[config.mk]
export PLATFORM = ihp-sg13g2
export DESIGN_NAME = load_store_unit_flat
export DESIGN_NICKNAME = d
export VERILOG_FILES = /design/src/rtl/load_store_unit_if.sv /design/src/rtl/load_store_unit.sv /design/src/flat_wrapper.sv
export SDC_FILE = /design/constraint.sdc
export NUM_CORES = 1
export LEC_CHECK = 0
export BUFFER_PORTS_ARGS = -buffer_cell sg13g2_buf_2
export CAP_MARGIN = 20
export CORE_UTILIZATION = 55
export CTS_BUF_LIST = sg13g2_buf_8
export CTS_CLUSTER_DIAMETER = 40
export DETAILED_ROUTE_END_ITERATION = 8
export PLACE_DENSITY = 0.82
export SLEW_MARGIN = 30
export SYNTH_ARGS = -nofsm -noshare
export SYNTH_HDL_FRONTEND = slang
export SYNTH_SLANG_ARGS = --single-unit
[constraint.sdc]
create_clock -name iClk -period 1.87 [get_ports iClk]
set_input_delay 0.0935 -clock iClk [delete_from_list [all_inputs] [get_ports iClk]]
set_output_delay 0.0935 -clock iClk [all_outputs]
set_load 0.01 [all_outputs]
[src/rtl/load_store_unit_if.sv]
`default_nettype none
// ============================================================================
//  Module      : load_store_unit_if
//  Description : Bundles every load_store_unit signal except clock and reset.
//                This covers the upstream op, the data-memory port, the
//                register write-back and the error pulses.
//                The slave modport is the LSU's view of the bundle.
//                The master modport is the environment's view: the ALU,
//                the memory and the register file.
//  Ports       : iRead/iWrite/iAddr/iData/iOpType/iRdAddr  upstream op
//                oBusy                                     upstream stall
//                oMemReq/oMemWe/oMemAddr/oMemWData/oMemBe  memory request
//                iMemGnt/iMemRValid/iMemRData              memory response
//                oRegDv/oRegAddr/oRegData                  write-back
//                oErr                                      illegal funct3
//                oMisalign/oBadAddr  (LSU_MISALIGN_TRAP_EN only)
//  Revision    : 1.0 - initial release
// ============================================================================
interface load_store_unit_if #(
  parameter int XLEN      = 32,
  parameter int REG_SEL_W = 5
);
  logic                 iRead;
  logic                 iWrite;
  logic [XLEN-1:0]      iAddr;
  logic [XLEN-1:0]      iData;
  logic [2:0]           iOpType;
  logic [REG_SEL_W-1:0] iRdAddr;
  logic                 oBusy;
  logic                 oMemReq;
  logic                 oMemWe;
  logic [XLEN-1:0]      oMemAddr;
  logic [XLEN-1:0]      oMemWData;
  logic [3:0]           oMemBe;
  logic                 iMemGnt;
  logic                 iMemRValid;
  logic [XLEN-1:0]      iMemRData;
  logic                 oRegDv;
  logic [REG_SEL_W-1:0] oRegAddr;
  logic [XLEN-1:0]      oRegData;
  logic                 oErr;
`ifdef LSU_MISALIGN_TRAP_EN
  logic                 oMisalign;
  logic [XLEN-1:0]      oBadAddr;
`endif

  modport slave (
`ifdef LSU_MISALIGN_TRAP_EN
    output oMisalign, oBadAddr,
`endif
    input  iRead, iWrite, iAddr, iData, iOpType, iRdAddr,
    input  iMemGnt, iMemRValid, iMemRData,
    output oBusy, oMemReq, oMemWe, oMemAddr, oMemWData, oMemBe,
    output oRegDv, oRegAddr, oRegData, oErr
  );

  modport master (
`ifdef LSU_MISALIGN_TRAP_EN
    input  oMisalign, oBadAddr,
`endif
    output iRead, iWrite, iAddr, iData, iOpType, iRdAddr,
    output iMemGnt, iMemRValid, iMemRData,
    input  oBusy, oMemReq, oMemWe, oMemAddr, oMemWData, oMemBe,
    input  oRegDv, oRegAddr, oRegData, oErr
  );
endinterface
`default_nettype wire

[src/rtl/load_store_unit.sv]
`default_nettype none
// ============================================================================
//  Module      : load_store_unit
//  Description : Memory stage.
//                Accepts one decoded load/store op and runs it against the
//                data-memory port using a request/grant handshake.
//                Returns load results as a register write-back.
//                Performs byte-lane steering, byte-enable generation and
//                sign/zero extension of load data.
//                oBusy is high while an access is in flight.
//  Ports       : iClk       clock
//                iRst       synchronous active-high reset
//                bus        load_store_unit_if.slave (op, memory, write-back)
//  Option      : LSU_MISALIGN_TRAP_EN
//                Misaligned half/word ops are rejected with a oMisalign
//                pulse and the offending address on oBadAddr.
//                Without this option, the low address bits of such ops are
//                truncated to natural alignment and the op proceeds.
//  Revision    : 1.0 - initial release
// ============================================================================
module load_store_unit #(
  parameter int XLEN      = 32,
  parameter int REG_SEL_W = 5
) (
  input  logic              iClk,
  input  logic              iRst,
  load_store_unit_if.slave  bus
);

  typedef enum logic [1:0] {
    IDLE    = 2'd0,
    REQ     = 2'd1,
    WAIT_RD = 2'd2
  } state_t;

  localparam logic [1:0] SZ_BYTE = 2'b00;
  localparam logic [1:0] SZ_HALF = 2'b01;

  state_t state, next_state;

  // Op latched at accept time
  logic                 op_load;
  logic                 op_unsigned;
  logic [1:0]           op_size;
  logic [1:0]           op_lane;
  logic [REG_SEL_W-1:0] op_rd;

  // Registered outputs
  logic                 mem_req;
  logic                 mem_we;
  logic [XLEN-1:0]      mem_addr;
  logic [XLEN-1:0]      mem_wdata;
  logic [3:0]           mem_be;
  logic                 reg_dv;
  logic [REG_SEL_W-1:0] reg_addr;
  logic [XLEN-1:0]      reg_data;
  logic                 err;

  // Decode of the incoming op
  logic            req_in;
  logic            legal;
  logic [1:0]      size_in;
  logic [XLEN-1:0] addr_al;
  logic [3:0]      be_in;
  logic [XLEN-1:0] wdata_in;

  // FSM strobes
  logic accept;
  logic flag_err;
  logic flag_mis;
  logic rd_done;

  // Load data path
  logic [XLEN-1:0] rdata_sh;
  logic [XLEN-1:0] load_val;

  always_comb begin
    req_in  = bus.iRead | bus.iWrite;
    size_in = bus.iOpType[1:0];

    // A load has priority when both flags are set.
    // Legal loads are LB/LH/LW/LBU/LHU. Legal stores are SB/SH/SW.
    if (bus.iRead) begin
      legal = (bus.iOpType != 3'b011) && (bus.iOpType[2:1] != 2'b11);
    end else begin
      legal = !bus.iOpType[2] && (bus.iOpType[1:0] != 2'b11);
    end

    // Force natural alignment. With the trap enabled, misaligned ops never
    // reach this path, so the truncation is harmless there.
    case (size_in)
      SZ_BYTE: addr_al = bus.iAddr;
      SZ_HALF: addr_al = {bus.iAddr[XLEN-1:1], 1'b0};
      default: addr_al = {bus.iAddr[XLEN-1:2], 2'b00};
    endcase

    case (size_in)
      SZ_BYTE: be_in = 4'b0001 << addr_al[1:0];
      SZ_HALF: be_in = addr_al[1] ? 4'b1100 : 4'b0011;
      default: be_in = 4'b1111;
    endcase

    // Replicating the store data across the word puts it in every lane.
    // The byte enables then select the lanes actually written.
    case (size_in)
      SZ_BYTE: wdata_in = {(XLEN/8){bus.iData[7:0]}};
      SZ_HALF: wdata_in = {(XLEN/16){bus.iData[15:0]}};
      default: wdata_in = bus.iData;
    endcase
  end

  // Half lanes are always even, so a single byte-granular shifter serves
  // byte, half and word loads.
  always_comb begin
    rdata_sh = bus.iMemRData >> {op_lane, 3'b000};
    case (op_size)
      SZ_BYTE: load_val = op_unsigned ? {{(XLEN-8){1'b0}}, rdata_sh[7:0]}
                                      : {{(XLEN-8){rdata_sh[7]}}, rdata_sh[7:0]};
      SZ_HALF: load_val = op_unsigned ? {{(XLEN-16){1'b0}}, rdata_sh[15:0]}
                                      : {{(XLEN-16){rdata_sh[15]}}, rdata_sh[15:0]};
      default: load_val = bus.iMemRData;
    endcase
  end

  always_ff @(posedge iClk) begin
    if (iRst) begin
      state <= IDLE;
    end else begin
      state <= next_state;
    end
  end

  always_comb begin
    next_state = state;
    accept     = 1'b0;
    flag_err   = 1'b0;
    flag_mis   = 1'b0;
    rd_done    = 1'b0;
    case (state)
      IDLE: begin
        if (req_in) begin
          if (!legal) begin
            flag_err = 1'b1;
`ifdef LSU_MISALIGN_TRAP_EN
          end else if (((size_in == SZ_HALF) && bus.iAddr[0]) ||
                       ((size_in == 2'b10) && (bus.iAddr[1:0] != 2'b00))) begin
            flag_mis = 1'b1;
`endif
          end else begin
            accept     = 1'b1;
            next_state = REQ;
          end
        end
      end
      REQ: begin
        if (bus.iMemGnt) begin
          next_state = op_load ? WAIT_RD : IDLE;
        end
      end
      WAIT_RD: begin
        if (bus.iMemRValid) begin
          rd_done    = 1'b1;
          next_state = IDLE;
        end
      end
      default: next_state = IDLE;
    endcase
  end

  always_ff @(posedge iClk) begin
    if (iRst) begin
      op_load     <= 1'b0;
      op_unsigned <= 1'b0;
      op_size     <= 2'b00;
      op_lane     <= 2'b00;
      op_rd       <= '0;
      mem_req     <= 1'b0;
      mem_we      <= 1'b0;
      mem_addr    <= '0;
      mem_wdata   <= '0;
      mem_be      <= 4'b0000;
      reg_dv      <= 1'b0;
      reg_addr    <= '0;
      reg_data    <= '0;
      err         <= 1'b0;
    end else begin
      err    <= flag_err;
      // Loads to x0 still perform the access, but they never write back.
      reg_dv <= rd_done && (op_rd != '0);

      if (accept) begin
        op_load     <= bus.iRead;
        op_unsigned <= bus.iOpType[2];
        op_size     <= size_in;
        op_lane     <= addr_al[1:0];
        op_rd       <= bus.iRdAddr;
        mem_req     <= 1'b1;
        mem_we      <= !bus.iRead;
        mem_addr    <= {addr_al[XLEN-1:2], 2'b00};
        mem_wdata   <= wdata_in;
        mem_be      <= be_in;
      end else if ((state == REQ) && bus.iMemGnt) begin
        mem_req <= 1'b0;
        mem_we  <= 1'b0;
      end

      if (rd_done && (op_rd != '0)) begin
        reg_addr <= op_rd;
        reg_data <= load_val;
      end
    end
  end

`ifdef LSU_MISALIGN_TRAP_EN
  logic            misalign;
  logic [XLEN-1:0] bad_addr;

  always_ff @(posedge iClk) begin
    if (iRst) begin
      misalign <= 1'b0;
      bad_addr <= '0;
    end else begin
      misalign <= flag_mis;
      if (flag_mis) begin
        bad_addr <= bus.iAddr;
      end
    end
  end

  assign bus.oMisalign = misalign;
  assign bus.oBadAddr  = bad_addr;
`endif

  assign bus.oBusy     = (state != IDLE);
  assign bus.oMemReq   = mem_req;
  assign bus.oMemWe    = mem_we;
  assign bus.oMemAddr  = mem_addr;
  assign bus.oMemWData = mem_wdata;
  assign bus.oMemBe    = mem_be;
  assign bus.oRegDv    = reg_dv;
  assign bus.oRegAddr  = reg_addr;
  assign bus.oRegData  = reg_data;
  assign bus.oErr      = err;

endmodule
`default_nettype wire

[src/flat_wrapper.sv]
// flat-port wrapper written by rule: the top's interface ports become plain ports
module load_store_unit_flat 
#(
  parameter int XLEN      = 32,
  parameter int REG_SEL_W = 5
)
  (iClk, iRst, bus_iRead, bus_iWrite, bus_iAddr, bus_iData, bus_iOpType, bus_iRdAddr, bus_iMemGnt, bus_iMemRValid, bus_iMemRData, bus_oBusy, bus_oMemReq, bus_oMemWe, bus_oMemAddr, bus_oMemWData, bus_oMemBe, bus_oRegDv, bus_oRegAddr, bus_oRegData, bus_oErr);
  load_store_unit_if #(.XLEN(XLEN), .REG_SEL_W(REG_SEL_W)) bus_i ();
  input  logic iClk;
  input  logic iRst;
  input wire logic [$bits(bus_i.iRead)-1:0] bus_iRead;
  input wire logic [$bits(bus_i.iWrite)-1:0] bus_iWrite;
  input wire logic [$bits(bus_i.iAddr)-1:0] bus_iAddr;
  input wire logic [$bits(bus_i.iData)-1:0] bus_iData;
  input wire logic [$bits(bus_i.iOpType)-1:0] bus_iOpType;
  input wire logic [$bits(bus_i.iRdAddr)-1:0] bus_iRdAddr;
  input wire logic [$bits(bus_i.iMemGnt)-1:0] bus_iMemGnt;
  input wire logic [$bits(bus_i.iMemRValid)-1:0] bus_iMemRValid;
  input wire logic [$bits(bus_i.iMemRData)-1:0] bus_iMemRData;
  output wire logic [$bits(bus_i.oBusy)-1:0] bus_oBusy;
  output wire logic [$bits(bus_i.oMemReq)-1:0] bus_oMemReq;
  output wire logic [$bits(bus_i.oMemWe)-1:0] bus_oMemWe;
  output wire logic [$bits(bus_i.oMemAddr)-1:0] bus_oMemAddr;
  output wire logic [$bits(bus_i.oMemWData)-1:0] bus_oMemWData;
  output wire logic [$bits(bus_i.oMemBe)-1:0] bus_oMemBe;
  output wire logic [$bits(bus_i.oRegDv)-1:0] bus_oRegDv;
  output wire logic [$bits(bus_i.oRegAddr)-1:0] bus_oRegAddr;
  output wire logic [$bits(bus_i.oRegData)-1:0] bus_oRegData;
  output wire logic [$bits(bus_i.oErr)-1:0] bus_oErr;
  assign bus_i.iRead = bus_iRead;
  assign bus_i.iWrite = bus_iWrite;
  assign bus_i.iAddr = bus_iAddr;
  assign bus_i.iData = bus_iData;
  assign bus_i.iOpType = bus_iOpType;
  assign bus_i.iRdAddr = bus_iRdAddr;
  assign bus_i.iMemGnt = bus_iMemGnt;
  assign bus_i.iMemRValid = bus_iMemRValid;
  assign bus_i.iMemRData = bus_iMemRData;
  assign bus_oBusy = bus_i.oBusy;
  assign bus_oMemReq = bus_i.oMemReq;
  assign bus_oMemWe = bus_i.oMemWe;
  assign bus_oMemAddr = bus_i.oMemAddr;
  assign bus_oMemWData = bus_i.oMemWData;
  assign bus_oMemBe = bus_i.oMemBe;
  assign bus_oRegDv = bus_i.oRegDv;
  assign bus_oRegAddr = bus_i.oRegAddr;
  assign bus_oRegData = bus_i.oRegData;
  assign bus_oErr = bus_i.oErr;
  load_store_unit #(.XLEN(XLEN), .REG_SEL_W(REG_SEL_W)) u_core (.iClk(iClk), .iRst(iRst), .bus(bus_i));
endmodule
Word-level counts from Yosys, hierarchy flattened --
Index checks and enable logic that the tools add are counted.
Operators by class: equal/unequal tests 11, shift-type cells 2, multiplexer cells 23, bitwise operators 3, reduce and logical (&&, ||, !) cells 14
Operator list (number):
- $pmux 32 s2 | 2
- $mux 32 | 2
- $shr 32x5->16 | 1
- $mux 1 | 10
- $mux 2 | 5
- $ne 2x2->1 const B | 4
- $pmux 4 s2 | 1
- $eq 2x1->1 const B | 3
- $logic_not 2->1 | 3
- $pmux 2 s3 | 1
- $reduce_bool 5->1 | 1
- $logic_and 1x1->1 | 4
- $mux 4 | 1
- $ne 2x1->1 const B | 2
- $pmux 2 s2 | 1
- $reduce_and 4->1 | 1
- $reduce_bool 2->1 | 2
- $shl 1x2->4 const A | 1
- $ne 3x2->1 const B | 1
- $reduce_or 3->1 | 1
- $eq 2x2->1 const B | 1
- $logic_not 1->1 | 2
- $not 1->1 | 2
- $or 1x1->1 | 1
Storage, ports and cells: register bits after elaboration 120

Longest topological paths before layout --
depth after elaboration 7, mapped depth 7, mapped depth without buffers 4

Worst setup path before layout --
Ideal clock, no wire load.
path type reg-to-reg, from register u_core.state[1], to register u_core.reg_data[21] (netlist: u_core.bus.oRegData[21]), arrival 0.917 ns, slack 0.831 ns, stages on the path, launching flop included 8, clock period less this slack 1.039 ns, cells stage by stage dfrbpq_1 nand3b_1 a21o_1 buf_4 or4_1 buf_8 buf_16 nand3_1
On the way: word-level cells in the longest chain between the ends 3
Ends and longest elaborated chain:
- start, declared | line load_store_unit.sv:39 | state_t state, next_state;
- start signal, assigned | line load_store_unit.sv:129 | state <= next_state;
- $eq 2x2->1 | line load_store_unit.sv:139 | case (state)
- $mux 1 | line load_store_unit.sv:139
- $logic_and 1x1->1 | line load_store_unit.sv:207 | if (rd_done && (op_rd != '0)) begin
- end signal, assigned | line load_store_unit.sv:209 | reg_data <= load_val;
- end, declared | line load_store_unit.sv:56 | logic [XLEN-1:0] reg_data;
Every way passes these cells. A chain may end at the register's enable or synchronous reset.

Final worst setup path --
from input bus_iOpType[2], to register u_core.mem_addr[30] (netlist: u_core.bus.oMemAddr[30])
On the way: word-level cells in the longest chain between the ends 6
Ends and longest elaborated chain:
- start, declared | line flat_wrapper.sv:15 | input wire logic [$bits(bus_i.iOpType)-1:0] bus_iOpType;
- $ne 3x2->1, or another cell as far along | line load_store_unit.sv:84 | legal = (bus.iOpType != 3'b011) && (bus.iOpType[2:1] != 2'b11);
- $logic_and 1x1->1, on equally long branches | line load_store_unit.sv:84, load_store_unit.sv:86
- $mux 1 * | line load_store_unit.sv:83 | if (bus.iRead) begin
- $mux 1 * | line load_store_unit.sv:142 | if (!legal) begin
- $mux 1 * | line load_store_unit.sv:141 | if (req_in) begin
- $mux 1 * | line load_store_unit.sv:139
- end signal, assigned | line load_store_unit.sv:199 | mem_addr <= {addr_al[XLEN-1:2], 2'b00};
- end, declared | line load_store_unit.sv:51 | logic [XLEN-1:0] mem_addr;
Every way passes the cells marked *; elsewhere a longest branch is shown, timed or not.

==> summary.md <==
| Metric | Value |
|---|---|
| Crit-path max cell delay | `380 ps` |
| Placed cell area | `14240 sq um` |
| Seq/Total Area, Yosys | `50.23%` |
| Static leakage | `417.8 nW` |
| FF+latch area | `5879 sq um` |
| Worst-skew pair later-pin latency | `290 ps` |
| Final instance area | `16090 sq um` |
| Final setup fails | `0` |
| Max-cap violations | `0` |
| Mapped Area | `11700 sq um` |
| Pwr/cell area | `451.2 nW/um^2` |
| Crit start category | `primary input` |
| Status | `complete, but fails checks` |
| Critical path fanouts, max | `8` |
| GPL Wtd Cong | `0.5852` |
| Total GRT Usage | `12.10%` |
| Least-Margin Pin Slew | `517.2 ps` |
| Fin. Hold Viols | `0` |
| Row count | `38` |
| Metal3 WL | `12.67 mm` |
| CP Capture Type | `flip-flop` |
| Slowest cell on the critical path | `dlygate4sd3_1` |
| N_diodes | `0` |
| WL Metal4 | `1.214 mm` |
| Worst vdd rail ir drop | `0.01413 V` |
| DP HPWL | `21.68 mm` |
| Clk buf depth | `3` |
| Rel. slew slack | `79.37%` |
| Clock-pin slew on the worst setup and hold paths | `20 ps` |
| Cells after synthesis | `700` |
| Cell mode on critical path | `buf_1` |
| I/O pin count | `220` |
| Antenna violation net count after detailed routing | `0` |
| Antenna violations before repair | `0` |
| Min Tclk post-route | `1542 ps` |
| Yosys reg bits | `120` |
| Setup TNS | `0 ps` |
| Global route total overflow | `0` |
| Core area | `20890 sq um` |
| DR vias/cell | `5.568` |
| Vias in the first global route | `6539` |
| Post-route clock period utilization | `82.47%` |
| Tapcells | `0` |
| Most common cell after layout, fill and taps aside | `buf_2` |
| Num CTS Buffers | `49` |
| H-tree depth | `5` |
| Commonest non-fill, non-tap cells in the layout | `222 x buf_2, 120 x dfrbpq_1, 120 x tiehi, 102 x a21oi_1, 95 x nand2_1` |
| Worst path cell trace | `dlygate4sd3_1 -> buf_2 -> a21o_1 -> a221oi_1 -> buf_1 -> buf_1 -> buf_1 -> nand2_1 -> a21oi_1` |
| Root buf cell | `buf_8` |
| Post-route DRC | `0` |
| DR iter-0 viols | `454` |
| Setup CP Type | `primary input to flip-flop` |
| Worst Setup SP | `bus_iOpType[2]` |
| Nets | `1257` |
| 1st-pass router iterations | `4` |
| Fmax | `648.4 MHz` |
| Synth warnings | `1` |
| First-pass GRT wire length | `45.55 mm` |
| Die H | `180.9 microns` |
| Die area | `32720 sq um` |
| Reg-to-Reg Start | `u_core.state[1]` |
| Top FF cell, synth | `dfrbpq_1` |
| Failing checks | `fanout limit` |
| Req. time, crit path | `2030 ps` |
| Total power | `0.007260 W` |
| Min-Delay Path Class | `primary input to flip-flop` |
| Syn avg cell area | `16.72 sq um` |
| Drt total wl | `29.83 mm` |
| Hold Path Origin | `bus_iAddr[0]` |
| Drt wl/cell | `25.87 microns` |
| Pins over their fanout limit | `1` |
| Final Skew | `6.166 ps` |
| Yosys cell types | `30` |
| Pins Over Slew Limit | `0` |
| CTS tree | `built` |
| Critical path arrival | `1700 ps` |
| Largest net degree at the start of global routing | `17` |
| Fill count | `886` |
| Via count | `6420` |
| DRT Metal2 WL | `15.95 mm` |
| Share of layout cells above drive strength 1 | `23.85%` |
| CTS sink cnt | `120` |
| RSZ-0062 raised after global routing | `no` |
| Starting Density | `56.03%` |
| Floorplan die width | `180.9 microns` |
| Multi-input gate area | `4812 sq um` |
| Area Overhead vs Synth | `37.47%` |
| PortBufs | `217` |
==> per-stage QoR <==
stage,util [%],hold WS (ps),cells,setup WS (ps)
final,77.02,14.56,1153,327.8
after global placement,68.15,262.3,1056,487.7
after CTS,77.02,2.123,1153,425.8
after global routing,77.02,0.7835,1153,256.0
after floorplan,-,199.3,820,831.2
after detailed placement,68.15,266.7,1056,436.4
==> power breakdown <==
| part | switching [W] | total (W) | internal (W) |
|---|---|---|---|
| Combinational | 0.000372 | 0.000726 | 0.000354 |
| Sequential | 0.0000521 | 0.00369 | 0.00364 |
| Clock | 0.000916 | 0.00284 | 0.00192 |
| Total | 0.00134 | 0.00726 | 0.00592 |
==> timing repair <==
action,CTS,global route
hold buffers,40,0
gates resized for setup,0,0
hold endpoints to repair,40,0
setup buffers,0,0
==> worst paths after layout <==
path | end | slack [ps] | cells past startpoint
worst max-delay path | u_core.bus.oMemAddr[30] | 330 | 9
worst min-delay path | u_core.op_lane[0] | 10 | 3
worst max register to register | u_core.bus.oMemAddr[30] | 370 | 7
worst min register to register | u_core.bus.oRegData[0] | 300 | 2
==> per-layer routing <==
layer	track usage (%)	part of all wire, %
Metal4	0.2872	4.1
Metal2	31.92	53
Metal5	0	0.0034
Metal3	17.88	42
==> synthesized netlist by cell type (3+ instances only) <==
cell        n  area, sq um
and2_1     10        90.72
nor2_1     19        137.9
nand2b_1   81        734.8
and3_1      7        88.91
buf_8      18        424.6
buf_1      21        152.4
nor2b_1    14        127.0
nor3_2      3        48.99
nor3_1     10        90.72
a221oi_1   10        145.2
nand2_1    95        689.5
a22oi_1     3        32.55
buf_16      3        136.1
buf_2      21        190.5
o21ai_1    29        263.1
nand4_1    23        250.4
nand3_1    41        372.0
mux2_1     30        544.3
nand3b_1   15        190.5
a21oi_1   102        925.3
inv_1      15        81.65
dfrbpq_1  120         5879
==> worst max-delay path, delay by kind of cell <==
family                 cells  cell delay [ps]
AO/OA/AOI/OAI              3              460
buffers and inverters      5             1050
AND/OR/NAND/NOR            1              110
==> state kept, by name (all words and copies together), names as in the netlist <==
| register | cells |
|---|---|
| u_core.op_load | 1 |
| u_core.bus.oMemAddr | 30 |
| u_core.op_unsigned | 1 |
| u_core.op_rd | 5 |
| u_core.bus.oMemWe | 1 |
| u_core.state | 2 |
| u_core.bus.oRegData | 32 |
| u_core.bus.oMemBe | 4 |
| u_core.bus.oMemReq | 1 |
| u_core.bus.oRegDv | 1 |
| u_core.bus.oRegAddr | 5 |
| u_core.op_lane | 2 |
| u_core.bus.oErr | 1 |
| u_core.bus.oMemWData | 32 |
| u_core.op_size | 2 |
==> area by class of cell <==
type | instances | area share [%]
clock inverters | 8 | 0.2706
multi-input cells | 499 | 29.91
tie cells | 122 | 5.503
inverters | 15 | 0.5074
repair buffers | 340 | 20.09
clock buffers | 49 | 7.183
flip-flops and latches | 120 | 36.54
==> logic make-up after synthesis <==
kind of cell    synth area share [%]
simple gates                   24.57
compound gates                 11.89
flops                          50.23
buf+inv                        8.541
mux                            4.650
other cells                   0.1240
No activity file was read; power rests on OpenSTA's default activity.
